File: src/rtl/digit_scan_controller.sv
// Multiplexed-display digit scanner: steps a 2-bit digit select through the enabled digits.
// Optional blanking interval between digits is compiled in with DIGIT_SCAN_CONTROLLER_BLANK_EN.
module digit_scan_controller #(
  parameter int PRESCALE    = 1000,
  parameter int DWELL_TICKS = 4,
  parameter int BLANK_TICKS = 1
) (
  input  logic       clk,
  input  logic       rstN,
  input  logic       run,
  input  logic [3:0] mask,
  output logic       sel1,
  output logic       sel0,
  output logic       en,
  output logic       frame
);

  typedef enum logic [1:0] {IDLE, SHOW, BLANK} state_t;

  localparam logic [15:0] PRE_LAST   = 16'(PRESCALE - 1);
  localparam logic [7:0]  DWELL_LAST = 8'(DWELL_TICKS - 1);
  localparam logic [7:0]  BLANK_LAST = 8'(BLANK_TICKS - 1);

  state_t      state, state_n;
  logic [15:0] pre, pre_n;
  logic [7:0]  tcnt, tcnt_n;
  logic [1:0]  sel, sel_n;
  logic [3:0]  mask_q, mask_n;
  logic        en_n, frame_n;
  logic        tick, dwell_done, blank_done;

  // Next set bit strictly above cur, wrapping; cur itself is found last (i = 4).
  function automatic logic [1:0] next_digit(input logic [3:0] m, input logic [1:0] cur);
    logic [1:0] idx;
    next_digit = cur;
    for (int i = 4; i >= 1; i--) begin
      idx = cur + 2'(i);
      if (m[idx]) next_digit = idx;
    end
  endfunction

  function automatic logic [1:0] highest_digit(input logic [3:0] m);
    highest_digit = 2'd0;
    for (int i = 0; i < 4; i++) begin
      if (m[i]) highest_digit = 2'(i);
    end
  endfunction

  assign tick       = (pre == PRE_LAST);
  assign dwell_done = tick && (tcnt == DWELL_LAST);
  assign blank_done = tick && (tcnt == BLANK_LAST);

  always_comb begin
    state_n = state;
    pre_n   = pre;
    tcnt_n  = tcnt;
    sel_n   = sel;
    mask_n  = mask_q;
    en_n    = 1'b0;
    frame_n = 1'b0;

    case (state)
      IDLE: begin
        pre_n  = '0;
        tcnt_n = '0;
        if (run && (mask != 4'd0)) begin
          state_n = SHOW;
          sel_n   = next_digit(mask, 2'd3);
          mask_n  = mask;
          en_n    = 1'b1;
        end
      end

      SHOW: begin
        en_n  = 1'b1;
        pre_n = tick ? 16'd0 : pre + 16'd1;
        if (tick) tcnt_n = tcnt + 8'd1;
        if (dwell_done) begin
          tcnt_n  = '0;
          // Frame tracks the mask captured at the last digit decision, not the live input.
          frame_n = (sel == highest_digit(mask_q));
`ifdef DIGIT_SCAN_CONTROLLER_BLANK_EN
          state_n = BLANK;
          en_n    = 1'b0;
`else
          if (mask == 4'd0) begin
            state_n = IDLE;
            en_n    = 1'b0;
          end else begin
            sel_n  = next_digit(mask, sel);
            mask_n = mask;
          end
`endif
        end
      end

      BLANK: begin
        pre_n = tick ? 16'd0 : pre + 16'd1;
        if (tick) tcnt_n = tcnt + 8'd1;
        if (blank_done) begin
          tcnt_n = '0;
          if (mask == 4'd0) begin
            state_n = IDLE;
          end else begin
            state_n = SHOW;
            sel_n   = next_digit(mask, sel);
            mask_n  = mask;
            en_n    = 1'b1;
          end
        end
      end

      default: state_n = IDLE;
    endcase

    // Dropping run wins over any simultaneous tick expiry.
    if (!run) begin
      state_n = IDLE;
      pre_n   = '0;
      tcnt_n  = '0;
      sel_n   = sel;
      mask_n  = mask_q;
      en_n    = 1'b0;
      frame_n = 1'b0;
    end
  end

  always_ff @(posedge clk or negedge rstN) begin
    if (!rstN) begin
      state  <= IDLE;
      pre    <= '0;
      tcnt   <= '0;
      sel    <= '0;
      mask_q <= '0;
      en     <= 1'b0;
      frame  <= 1'b0;
    end else begin
      state  <= state_n;
      pre    <= pre_n;
      tcnt   <= tcnt_n;
      sel    <= sel_n;
      mask_q <= mask_n;
      en     <= en_n;
      frame  <= frame_n;
    end
  end

  assign sel1 = sel[1];
  assign sel0 = sel[0];

endmodule

File: config.mk
export PLATFORM = ihp-sg13g2
export DESIGN_NAME = digit_scan_controller
export DESIGN_NICKNAME = d
export VERILOG_FILES = /design/src/rtl/digit_scan_controller.sv
export SDC_FILE = /design/constraint.sdc
export NUM_CORES = 1
export LEC_CHECK = 0
export BUFFER_PORTS_ARGS = -buffer_cell sg13g2_buf_4
export CAP_MARGIN = 20
export CELL_PAD_IN_SITES_DETAIL_PLACEMENT = 0
export CELL_PAD_IN_SITES_GLOBAL_PLACEMENT = 1
export CORE_ASPECT_RATIO = 1.25
export CORE_MARGIN = 30
export CORE_UTILIZATION = 30
export DETAILED_ROUTE_END_ITERATION = 12
export GPL_TIMING_DRIVEN = 0
export HOLD_SLACK_MARGIN = 0.03
export PLACE_DENSITY_LB_ADDON = 0.1
export SYNTH_ARGS = -nofsm -noshare
export SYNTH_HDL_FRONTEND = slang
export SYNTH_SLANG_ARGS = --single-unit
File: constraint.sdc
create_clock -name clk -period 1.5 [get_ports clk]
set_input_delay 0.3 -clock clk [delete_from_list [all_inputs] [get_ports clk]]
set_output_delay 0.3 -clock clk [all_outputs]
set_load 0.02 [all_outputs]
### Word-level counts from Yosys, hierarchy flattened

Cells that the tools add are included.

| cells by class | value |
|---|---|
| add/subtract/negate cells | 5 |
| $lt $le $gt $ge | 3 |
| equality and inequality tests | 14 |
| muxes and demuxes | 51 |
| reductions and logical operators | 11 |

Operators by type and width:

| cell | number |
|---|---|
| 2-bit 2-to-1 mux | 18 |
| 16-bit 2-to-1 mux | 2 |
| 8-bit 2-to-1 mux | 4 |
| 16-bit one-hot mux with 2 select lines | 1 |
| 8-bit one-hot mux with 3 select lines | 1 |
| 16-bit by 1-bit adder with 16-bit output (second input constant) | 1 |
| 16-bit by 10-bit == test with 1-bit output (second input constant) | 1 |
| 4-bit 2-to-1 mux | 4 |
| 1-bit 2-to-1 mux | 14 |
| 3-bit inequality test (second input constant) | 4 |
| 2-bit one-hot mux with 3 select lines | 2 |
| 4-bit one-hot mux with 3 select lines | 1 |
| 2-bit by 3-bit < comparator with 1-bit output (second input constant) | 3 |
| 8-bit by 1-bit adder with 8-bit output (second input constant) | 1 |
| 8-bit by 2-bit == test with 1-bit output (second input constant) | 1 |
| 8-bit logical NOT | 1 |
| 1-bit binary-select mux with 2-bit select | 3 |
| 2-bit inequality test (second input constant) | 3 |
| 5-bit AND reduction | 1 |
| 2-bit adder (second input constant) | 2 |
| 4-bit logical NOT | 1 |
| 4-bit by 1-bit inequality test with 1-bit output (second input constant) | 1 |
| 4-bit AND reduction | 1 |
| 4-bit nonzero test | 1 |
| other kinds (10) | 12 |

| word-level totals | value |
|---|---|
| flip-flop bits (word level) | 34 |
| input bits | 7 |
| logic and storage cells | 91 |

### Longest topological paths before layout

Gate-level depths: netlist (run 1).

| depth | value |
|---|---|
| depth after elaboration | 9 |
| depth in mapped cells | 6 |
| gate-level depth less buffers | 5 |

### Worst setup path after synthesis (run 1)

OpenSTA, ideal clock, no wires.

| timing path | value |
|---|---|
| path type | flip-flop to flip-flop |
| from | reg pre[0] |
| to | reg sel[1] |
| setup time | 122 ps |
| arrival time | 1344 ps |
| data required time | 1378 ps |
| slack | 34 ps |
| stages on the path, launching flop included | 6 |
| path buffers | 0 |
| clock period less this slack | 1466 ps |
| cells stage by stage | dfrbpq_1 -> nand4_1 -> nor4_2 -> nand4_1 -> a221oi_1 -> mux2_1 |

| on the way | value |
|---|---|
| longest elaborated chain between the ends | 4 |

RTL lines:

| element | line | RTL |
|---|---|---|
| start: declaration | 25 | `logic [15:0] pre, pre_n;` |
| start signal: assignment | 139 | `pre <= pre_n;` |
| 16-bit by 10-bit == test with 1-bit output (*) | 49 | `assign tick = (pre == PRE_LAST);` |
| 1-bit logical AND (on tied branches) | 51, 50 |  |
| 2-bit inequality test (no source line) | -- |  |
| 5-bit AND reduction (no source line) (*) | -- |  |
| end signal: assignment | 141 | `sel <= sel_n;` |
| end: declaration | 27 | `logic [1:0] sel, sel_n;` |

Mark *: on every way between the ends. The rest lies on a longest branch, timed or not.
A chain may end at the register's enable or synchronous reset.

### Final worst setup path (run 1)

| timing path | value |
|---|---|
| from | reg pre[2] |
| to | reg mask_q[2] |

| on the way | value |
|---|---|
| longest elaborated chain between the ends | 4 |

RTL lines:

| element | line | RTL |
|---|---|---|
| 16-bit by 10-bit == test with 1-bit output (*) | 49 |  |
| 1-bit logical AND (on tied branches) | 51, 50 |  |
| 2-bit inequality test (no source line) | -- |  |
| 5-bit AND reduction (no source line) (*) | -- |  |
| end signal: assignment | 142 | `mask_q <= mask_n;` |
| end: declaration | 28 | `logic [3:0] mask_q, mask_n;` |

Marks and branches as above.

==> summary by stage, run 1 <==
Outcome
The flow ran to the end, and the final reports show no timing, DRC or antenna violations.

Final layout
The multi-input gate area in the final layout is 1440 sq um. The total number of nets in the final design is 222. Counting the fill cells in the layout gives between 600 and 700. The finished layout holds roughly 210 standard cells, fillers aside. Across the whole layout, storage elements account for 1580 sq um. The fraction of final layout cells with drive strength greater than 1 is 14.1%. Relative to the synthesized area, the layout overhead comes to 14.0%.

The count of inserted antenna diode cells is 0.

Global routing
The number of global-route vias before repair is ~1,500. The global-route usage over all layers is ~3.1%. The first-pass GRT wire length is just under 9000 um.

The number of antenna violations at the first check in global routing is 0. The overflow left after global routing is 0. The largest net degree at the start of global routing is 9.

Placement
OpenSTA, run right after detailed placement, puts the worst setup slack at -267 ps. The last weighted congestion value of the routability-driven placer is 0.465. The total placed cells including tap cells is between 150 and 200. Detailed placement ended at an HPWL of between 4000 and 5000 um. Buffers placed on the I/O ports in this run total 10.

Power and ir drop
Of the total power, the share spent switching nets is 19.2%. The power share of the clock group is 21.0%. The share of total power in combinational logic is ~15%. The sequential cell fraction of total power is a little under two thirds. The power density over cell area is roughly 560 nW/um^2. The worst ir drop on vdd is ~2700 uV.

In this run the static leakage power is 0.411 uW. The internal power of the cells totals ~1600 uW. The switching power of the nets is roughly 370 uW.

Drt
Using the TritonRoute via totals, the vias-per-cell ratio works out to 6.35. The number of remaining DRC errors is 0. The post-detailed-route count of antenna-violating nets is 0. The average wire per standard cell is about 26 um. The first TritonRoute pass finished after 4 iterations. The sum of routed wire length over all layers is 5440 um. The first routing iteration left slightly above 70 violations. The number of vias in the routed layout is ~1,400.

Synthesis
After synthesis, the mean cell area works out to roughly 17 sq um. By area the synthesized netlist is led by dfrbpq_1, xor2_1, nor2_1. The portion of synthesized area spent on multiplexers is 4.13%.

The gate count of the mapped netlist is around 180. Sorting the synthesized cells by how often they occur yields dfrbpq_1, nor2_1, xor2_1. The main flop type after synthesis is dfrbpq_1. The cell area that synthesis handed to floorplanning was slightly above 3000 sq um. For this run, the number of Yosys warnings is 1. The count of distinct cell types in the synthesized netlist is 26. The top cell type by total area after synthesis is dfrbpq_1. The synthesized design contains 32 register bits.

Summing the areas of all and, or, nand and nor instances in the mapped netlist gives roughly 27% of the synthesized area. The share of synthesized area occupied by flip-flops and latches is roughly half. The combinational family with the most area after synthesis is simple AND/OR/NAND/NOR gates. Of the total synthesized cell area, the portion taken by XOR and XNOR cells is 9.92%. dfrbpq_1 is the most common cell in the netlist. The area share of the largest cell type after synthesis is 51.0%. Summing the areas of all compound-gate instances in the mapped netlist gives 5.96% of the synthesized area. The number of nets produced by synthesis is 184.

Worst setup path
Data arrives at the worst endpoint at around 1500 ps. The sort of element at the end of the critical path is a flip-flop. At the worst endpoint, the required time is 1600 ps. The nature of the critical path startpoint is a flip-flop. The class of the most critical setup path is flip-flop to flip-flop.

Of all nets on the critical path, the largest fanout is 4.

CTS
The clock reaches the later pin of the worst-skew pair after approximately 220 ps. The TritonCTS clock tree is built. The H-tree level count is 3. The clock passes through at most 2 buffers.

Clock-pin slew was measured on the worst setup and hold paths at approximately 40 ps. The clock root buffer is buf_4. The number of clock buffers added by TritonCTS is 9. The tree built by TritonCTS fans out to 32 sinks.

Hold path
The type of the tightest min-delay check is input port to flip-flop.

STA
The max-fanout violation count came to 0. Static timing analysis puts the maximum clock frequency at between 600 and 700 MHz. The post-route clock skew is 2.80 ps.

Setup slack on the critical path of the routed design comes to between 60 and 70 ps. The portion of the clock cycle consumed by the worst path in the final layout is 95.8%. Measured against its own limit, the worst slew margin works out to 85.4%. The slew at the pin closest to its max-slew limit is between 300 and 400 ps. The final hold violation count is 0. The final setup violation count is 0.

The clock period minus final worst setup slack is about 1400 ps. The final count of pins violating max slew is 0.

Die
The flow inserted 0 tap cells. The core region is between 9000 and 10,000 sq um. 11 I/O pins were placed. Measured along the x axis, the die boundary spans between 150 and 200 um. In this run the vertical extent of the chip is between 150 and 200 um. For this configuration, the core starts out at a cell density of a little under a third. The full die area is 26,100 sq um. The floorplan has 29 rows.

Job
The number of violations of the max-capacitance limit is 0.
-- power groups by stage --
stage | clock network [uW] | logic (uW) | registers [uW]
after detailed placement | 0 | 300 | 1250
after floorplan | 0 | 178 | 1260
after CTS | 423 | 300 | 1240
final | 408 | 296 | 1240
after global routing | 457 | 329 | 1250
after global placement | 0 | 283 | 1250
-- repair_timing --
item	in CTS	in global routing
cloned	0	0
gates resized for setup	1	7
setup endpoints to repair	7	8
pin swaps	4	4
setup buffers	4	2
hold buffers	0	0
-- per-stage QoR --
stage	hold slack (ps)	setup TNS, ps	power (uW)	instance area, sq um	utilization [%]
6_report	297	0	1940	3500	35.4
5_1_grt	274	-58.5	2030	3500	35.4
4_1_cts	283	0	1960	3460	35.0
3_5_place_dp	313	-957	1550	3300	33.3
3_3_place_gp	321	-1200	1530	3220	32.5
2_1_floorplan	297	0	1430	3070	-
-- logic make-up after synthesis --
kind of cell	after synthesis
buffers and inverters	10
AND/OR/NAND/NOR	89
XOR/XNOR	21
multiplexers	7
AO/OA/AOI/OAI	18
flip-flops	32
-- state kept, by name (all words and copies together), names as in the netlist --
register  cells
pre          16
tcnt          8
mask_q        3
state         1
en            1
sel           2
frame         1
-- layout by cell type (no fill, tap or decap), types with 4 or more instances in the layout --
master	netlist	layout
a21oi_1	6	6
and2_1	4	4
buf_1	6	19
buf_4	0	19
dfrbpq_1	32	27
dfrbpq_2	0	5
inv_1	4	4
mux2_1	7	7
nand2_1	11	11
nand2b_1	5	5
nand3_1	8	8
nand4_1	14	14
nor2_1	25	25
nor3_1	5	5
o21ai_1	7	7
xnor2_1	5	5
xor2_1	16	16
-- worst max-delay path, stage by stage, from the launching register on --
cell and delay [ps]:
dfrbpq_1 220, nand4_1 120, buf_2 120, nor4_2 170
buf_2 130, and4_1 220, o21ai_1 170, mux2_1 170
-- final timing paths --
kind	from	end	slack, ps	depth (start not counted)
hold reg to reg	pre[0]$_DFF_PN0_	pre[0]$_DFF_PN0_	300	1
setup reg to reg	pre[2]$_DFF_PN0_	mask_q[2]$_DFFE_PN0P_	60	7
max in group asynchronous	rstN	en$_DFF_PN0_	510	4
setup / recovery	pre[2]$_DFF_PN0_	mask_q[2]$_DFFE_PN0P_	60	7
hold / removal	mask[3]	mask_q[3]$_DFFE_PN0P_	300	2
min in group asynchronous	rstN	pre[4]$_DFF_PN0_	410	2
-- routing by layer --
metal   GRT usage (%)  routed length [um]
Metal2           7.83                3090
Metal3           4.75                2260
Metal4          0.119                  93
Metal5              0                   0
-- final cells by class --
cell class | count | share of cell area (%)
inverter | 4 | 0.622
buffer | 6 | 1.24
multi-input combinational | 135 | 41.1
clock buffer | 9 | 3.73
timing repair buffer | 27 | 8.29
sequential | 32 | 45.0
Note: power is estimated with default switching activity, not from simulation.
==> run 2: changes to the inputs <==
--- a/config.mk
+++ b/config.mk
@@ -12,6 +12,7 @@
 export CORE_ASPECT_RATIO = 1.25
 export CORE_MARGIN = 30
 export CORE_UTILIZATION = 30
+export CTS_CLUSTER_DIAMETER = 50
 export DETAILED_ROUTE_END_ITERATION = 12
 export GPL_TIMING_DRIVEN = 0
 export HOLD_SLACK_MARGIN = 0.03
==> constraint.sdc (replaced) <==
create_clock -name clk -period 1.3 [get_ports clk]
set_input_delay 0.26 -clock clk [delete_from_list [all_inputs] [get_ports clk]]
set_output_delay 0.26 -clock clk [all_outputs]
set_load 0.02 [all_outputs]
==> summary by stage, run 2 (synthesis gave the netlist of run 1 again) <==
Outcome
The run finished, with violations left. The final reports fail on negative setup slack.

STA
The final count of pins violating max slew was 0 (unchanged). The post-route clock skew was 3.77 ps (+0.971 ps). The fmax is 690 MHz (-0.77%).

The final setup violation count is 7 (+7). The final hold violation count is 0 (unchanged). The clock period minus final worst setup slack is 1450 ps (+11.1 ps). Setup repair after global routing could not meet its margin everywhere.

The slew at the pin closest to its max-slew limit is 254 ps (-111 ps). The final critical-path setup slack is -148 ps (-211 ps). The worst relative slew slack is 89.9% (+4.4 points). The post-route worst hold slack is 246 ps (-50.6 ps).

The portion of the clock cycle consumed by the worst path in the final layout came to 111% (+16 points). The max-fanout violation count is 0 (unchanged).

Worst setup path
The number of buffer and inverter stages on the critical path was 1 (-1). The path depth of the worst reg2reg path is 6 (-1). The worst setup path is of the flip-flop to flip-flop kind. The kind of cell adding the most delay to the critical path is simple AND/OR/NAND/NOR gates. The reg-to-reg critical path endpoint is sel[1]$_DFFE_PN0P_. STA classifies the critical path startpoint as a flip-flop.

The minimum setup slack among reg-to-reg paths is -150 ps (-210 ps). The startpoint of the worst register-to-register path is pre[10]$_DFF_PN0_. The largest fanout of any net on the critical path is 4 (unchanged).

The largest stage delay on the critical path is 250 ps (+30 ps). The arrival time at the worst endpoint is 1560 ps (+20 ps). The slowest stage of the critical path is the a221oi_1 cell. The data required time at the worst endpoint was 1410 ps (-190 ps). The critical path goes through or4_1 -> nor4_2 -> buf_2 -> nand4_1 -> a221oi_1 -> mux2_1. The number of stages on the worst setup path is 6 (-1). The sort of element at the end of the critical path is a flip-flop.

Global routing
The global-route usage over all layers is 3.19% (+0.092 points). The number of global-route vias before repair is 1,474 (+1.5%). The overflow left after global routing is 0 (unchanged). The largest net degree at the start of global routing came to 9 (unchanged). The number of antenna violations at the first check in global routing is 0 (unchanged).

The first-pass GRT wire length came to 9090 um (+2.5%).

CTS
The deepest clock path buffer count came to 2 (unchanged). The clock-pin slew on the worst setup and hold paths came to 40 ps (about the same). The hold buffer count at CTS is 0 (unchanged).

The H-tree level count was 3 (unchanged). The TritonCTS buffer count is 9 (unchanged). The clock latency of the later-clocked register in the worst-skew pair is 220 ps (about the same). TritonCTS built the clock tree. The clock net sink count is 32 (unchanged).

The clock root buffer is buf_4.

Power and ir drop
The power density over cell area was 632 nW/um^2 (+14%). The worst ir drop on vdd was 4370 uV (+64%). The leakage power is 0.398 uW (-3.3%).

Drt
The routed wire length on Metal3 is 2430 um (+7.4%). The number of remaining DRC errors is 0 (unchanged). The number of vias in the routed layout is 1,377 (+1.8%). The average wire per standard cell is 23.9 um (-6.4%). The post-detailed-route count of antenna-violating nets was 0 (unchanged). The length of routed wiring on Metal2 is 3080 um (-0.49%). The sum of routed wire length over all layers is 5550 um (+2.0%). The count of TritonRoute iterations in the first routing pass is 6 (+2).

The average via count per standard cell was 5.94 (-6.6%). The Metal4 wire length is 49 um (-47%). After detailed routing, no signal wire sits above Metal4.

The number of violations reported at the end of detailed-routing iteration 0 was 103 (+45%).

Final layout
The area growth from synthesis to final layout is 20.3%. The flip-flop count of the largest register after layout was 16 (unchanged). The design area is 3700 sq um (+5.5%).

The largest registers in the layout are pre: 16 flops, tcnt: 8 flops, mask_q: 3 flops. Counting flops per register, the top entry is pre. The most frequent standard cell in the layout excluding fill and tap cells is buf_1.

The total number of nets in the final design was 234 (+5.4%). The fraction of final layout cells with drive strength greater than 1 is 18.5% (+4.4 points). The count of inserted antenna diode cells is 0 (unchanged). The top cell types in the final layout, fill and taps aside, are buf_1, nor2_1, dfrbpq_1.

Hold path
For hold timing, the worst endpoint is mask_q[2]$_DFFE_PN0P_. The number of cells on the worst hold path is 2 (unchanged). In this run the most critical hold path is launched from mask[2]. The min-delay analysis places its worst path in the category input port to flip-flop.

Die
The count of pins on the block boundary is 11 (unchanged). The core area is 9890 sq um (unchanged). The vertical extent of the die is 173 um (unchanged). The full die area is 26,100 sq um (unchanged).

The number of tap cells inserted came to 0 (unchanged). The initial core utilization came to 31.1% (unchanged). The standard-cell row count came to 29 (unchanged). The width of the chip is 151 um (unchanged).

Placement
The post-detailed-placement cell area was 3300 sq um (about the same). The last weighted congestion value of the routability-driven placer came to 0.474 (+2.0%). The count of input and output buffers is 10 (unchanged). The post-DP HPWL is 3950 um (-2.7%).

Job
The number of violations of the max-capacitance limit is 0 (unchanged).
[run 2: cell types whose count changed in the layout (fill, tap and decap cells not counted), sizes merged]
cell,delta
buf,+19
[run 2: repair_timing]
| item | 4_1_cts | 5_1_grt |
|---|---|---|
| resized for setup | 16 | 6 |
| setup buffers | 20 | 2 |
| pin swaps | 8 | 8 |
| cloned | 0 | 0 |
| hold endpoints to repair | 0 | 0 |
| endpoints found under the setup margin | 23 | 14 |
[run 2: worst reg2reg max path, stage delays in order (launching register included)]
cell and delay [ps]:
dfrbpq_2 190, or4_1 230, nor4_2 170, buf_2 130, nand4_1 170, a221oi_1 250, mux2_1 210
[run 2: where the power goes]
part / total (uW) / internal (uW) / switching [uW]
Combinational: 343 / 165 / 178
Clock: 566 / 313 / 253
Sequential: 1430 / 1390 / 32.0
[run 2: cell type report]
cell class,instances,area (sq um)
timing repair buffer,39,396
sequential,32,1590
multi-input combinational,135,1470
buffer,6,43.5
clock buffer,16,181
fill,653,6200
inverter,4,21.8
[run 2: through the flow]
step | setup TNS, ps | setup slack, ps | cells | utilization [%] | total power [uW]
2_1_floorplan | -254 | -107 | 177 | - | 1650
3_3_place_gp | -3980 | -547 | 187 | 32.5 | 1760
3_5_place_dp | -2850 | -455 | 198 | 33.3 | 1780
4_1_cts | -874 | -149 | 234 | 37.2 | 2360
5_1_grt | -1620 | -213 | 232 | 37.4 | 2440
6_report | -647 | -148 | 232 | 37.4 | 2340
[run 2: worst max-delay path by stage]
stage | to | from | slack (ps)
2_1_floorplan | sel[1]$_DFFE_PN0P_ | pre[10]$_DFF_PN0_ | -110
3_3_place_gp | sel[1]$_DFFE_PN0P_ | pre[0]$_DFF_PN0_ | -550
3_5_place_dp | sel[1]$_DFFE_PN0P_ | pre[6]$_DFF_PN0_ | -450
4_1_cts | sel[1]$_DFFE_PN0P_ | pre[10]$_DFF_PN0_ | -150
5_1_grt | sel[1]$_DFFE_PN0P_ | pre[10]$_DFF_PN0_ | -210
6_report | sel[1]$_DFFE_PN0P_ | pre[10]$_DFF_PN0_ | -150
[run 2: metal layers]
metal,track usage [%],vias up
Metal5,0,-
Metal4,0,0
Metal3,5.06,7
Metal2,7.97,616
Metal1,-,754
==> run 3: changes to the inputs <==
--- a/config.mk
+++ b/config.mk
@@ -17,6 +17,7 @@
 export GPL_TIMING_DRIVEN = 0
 export HOLD_SLACK_MARGIN = 0.03
 export PLACE_DENSITY_LB_ADDON = 0.1
+export SKIP_CTS_REPAIR_TIMING = 1
 export SYNTH_ARGS = -nofsm -noshare
 export SYNTH_HDL_FRONTEND = slang
 export SYNTH_SLANG_ARGS = --single-unit
==> summary by stage, run 3 (synthesis gave the netlist of run 1 again) <==
Outcome
The flow ran to the end, but the final reports show violations. The checks that failed: negative setup slack.

Worst setup path
On the critical path, the stage with the largest delay is an instance of dfrbpq_2. The class of the most critical setup path is flip-flop to flip-flop. The nature of the critical path startpoint is a flip-flop.

The largest stage delay on the critical path is 210 ps (-40 ps). The largest fanout of any net on the critical path was 5 (+1). The signal on the critical path passes through nand4_1 -> buf_2 -> nor4_2 -> buf_4 -> nand4_1 -> buf_2 -> a221oi_1 -> mux2_1. The arrival time at the worst endpoint came to 1590 ps (+30 ps). The data required time at the worst endpoint came to 1410 ps (about the same). STA classifies the critical path endpoint as a flip-flop.

Placement
The last weighted congestion value of the routability-driven placer is 0.474 (unchanged). The post-DP HPWL is 3950 um (unchanged). The count of input and output buffers was 10 (unchanged). The total placed cells including tap cells is 198 (unchanged).

STA
The worst relative slew slack was 84.6% (-5.2 points). The portion of the clock cycle consumed by the worst path in the final layout is 114% (+2.2 points). The final critical-path setup slack came to -178 ps (-29.2 ps). The slew at the pin closest to its max-slew limit is 385 ps (+131 ps). Setup repair after global routing could not meet its margin everywhere. The max-fanout violation count is 0 (unchanged). The final count of pins violating max slew was 0 (unchanged).

The clock period minus final worst setup slack is 1480 ps (+29.2 ps). The fmax is 677 MHz (-2.0%). The setup TNS is -1050 ps (-404 ps). The post-route worst hold slack is 246 ps (-0.334 ps). The post-route clock skew came to 4.65 ps (+0.882 ps). The final hold violation count came to 0 (unchanged). The final setup violation count came to 8 (+1).

Drt
The number of violations reported at the end of detailed-routing iteration 0 is 102 (-0.97%). The post-detailed-route count of antenna-violating nets is 0 (unchanged). The number of vias in the routed layout is 1,395 (+1.3%). The count of TritonRoute iterations in the first routing pass is 4 (-2). The number of remaining DRC errors came to 0 (unchanged).

The sum of routed wire length over all layers came to 5520 um (-0.58%). The average via count per standard cell is 6.17 (+4.0%). The average wire per standard cell is 24.4 um (+2.1%).

Final layout
The library cell used most frequently in the layout, excluding fill and tap cells, is buf_1. The largest registers in the layout are pre: 16 flops, tcnt: 8 flops, mask_q: 3 flops. The fraction of final layout cells with drive strength greater than 1 was 17.3% (-1.3 points). The flip-flop count of the largest register after layout came to 16 (unchanged). Compared with the post-synthesis result, the final layout area differs by 17.6%. The register with the most flip-flops in the final layout is pre. The non-filler instance count after layout is 226 (-2.6%).

The total number of nets in the final design was 228 (-2.6%). The count of inserted antenna diode cells is 0 (unchanged). Leaving out fill and tap cells, the most frequent cells in the layout are buf_1, nor2_1, dfrbpq_1.

Die
The core area was 9890 sq um (unchanged). The full die area was 26,100 sq um (unchanged). The width of the chip is 151 um (unchanged). The standard-cell row count is 29 (unchanged). The count of pins on the block boundary is 11 (unchanged). The vertical extent of the die is 173 um (unchanged). The initial core utilization is 31.1% (unchanged). The number of tap cells inserted is 0 (unchanged).

Power and ir drop
The worst ir drop on vdd is 4380 uV (+0.14%). The leakage power was 0.403 uW (+1.4%). The power density over cell area is 648 nW/um^2 (+2.5%).

Global routing
The number of global-route vias before repair was 1,394 (-5.4%). The largest net degree at the start of global routing is 9 (unchanged). The overflow left after global routing is 0 (unchanged).

The global-route usage over all layers was 3.08% (-0.12 points). The number of antenna violations at the first check in global routing was 0 (unchanged). The first-pass GRT wire length is 8660 um (-4.8%).

CTS
The clock-pin slew on the worst setup and hold paths is 40 ps (about the same). The clock root buffer is buf_4. The clock net sink count is 32 (unchanged). The H-tree level count is 3 (unchanged). TritonCTS built the clock tree. The TritonCTS buffer count is 9 (unchanged). The clock latency of the later-clocked register in the worst-skew pair came to 220 ps (about the same). The deepest clock path buffer count was 2 (unchanged).

Hold path
The type of the tightest min-delay check is input port to flip-flop.

Job
The number of violations of the max-capacitance limit is 0 (unchanged).
## run 3: cell count changes in the layout (fill, tap and decap cells not counted)
cell	delta
buf_1	-5
buf_8	-2
a21oi_1	+1
a21oi_2	-1
buf_4	+1
dfrbpq_1	+1
dfrbpq_2	-1
nor3_1	+1
nor3_2	-1
## run 3: final timing paths
path	start	to	slack, ps	cells past startpoint
min	mask[2]	mask_q[2]$_DFFE_PN0P_	250	2
max in group asynchronous	rstN	pre[5]$_DFF_PN0_	350	4
max	pre[6]$_DFF_PN0_	sel[1]$_DFFE_PN0P_	-180	8
min in group asynchronous	rstN	pre[2]$_DFF_PN0_	380	2
min reg2reg	pre[0]$_DFF_PN0_	pre[0]$_DFF_PN0_	300	1
max reg2reg	pre[6]$_DFF_PN0_	sel[1]$_DFFE_PN0P_	-180	8
## run 3: metrics by stage
stage                     instance area, sq um  power, uW  utilization, %  setup WS (ps)
final                                     3610       2340            36.5           -178
after global routing                      3610       2440            36.5           -255
after CTS                                 3480       2350            35.2           -491
after detailed placement                  3300       1780            33.3           -455
after global placement                    3220       1760            32.5           -547
after floorplan                           3070       1650               -           -107
## run 3: critical path: cells and delay by family, from the launching register on
kind                   cells  cell delay, ps
and+or+nand+nor            3             370
buffers and inverters      3             360
DFF                        1             210
AOI/OAI and AO/OA          1             210
muxes                      1             210
## run 3: report_power, final
part           internal, uW  total (uW)  switching, uW
clock network           313         570            257
logic                   165         342            177
registers              1390        1430           32.6
total                  1870        2340            466
## run 3: layout make-up
type	instances	area [sq um]
Inverter	4	21.8
Fill cell	647	6280
Clock buffer	16	181
Timing Repair Buffer	33	327
Buffer	6	43.5
Sequential cell	32	1590
Multi-Input combinational cell	135	1450
## run 3: routing by layer
layer / global-route usage, % / vias to the layer above / routed length, um
Metal5: 0 / - / 0
Metal4: 0 / 0 / 89
Metal3: 4.97 / 14 / 2440
Metal2: 7.56 / 637 / 2990
Metal1: - / 744 / -
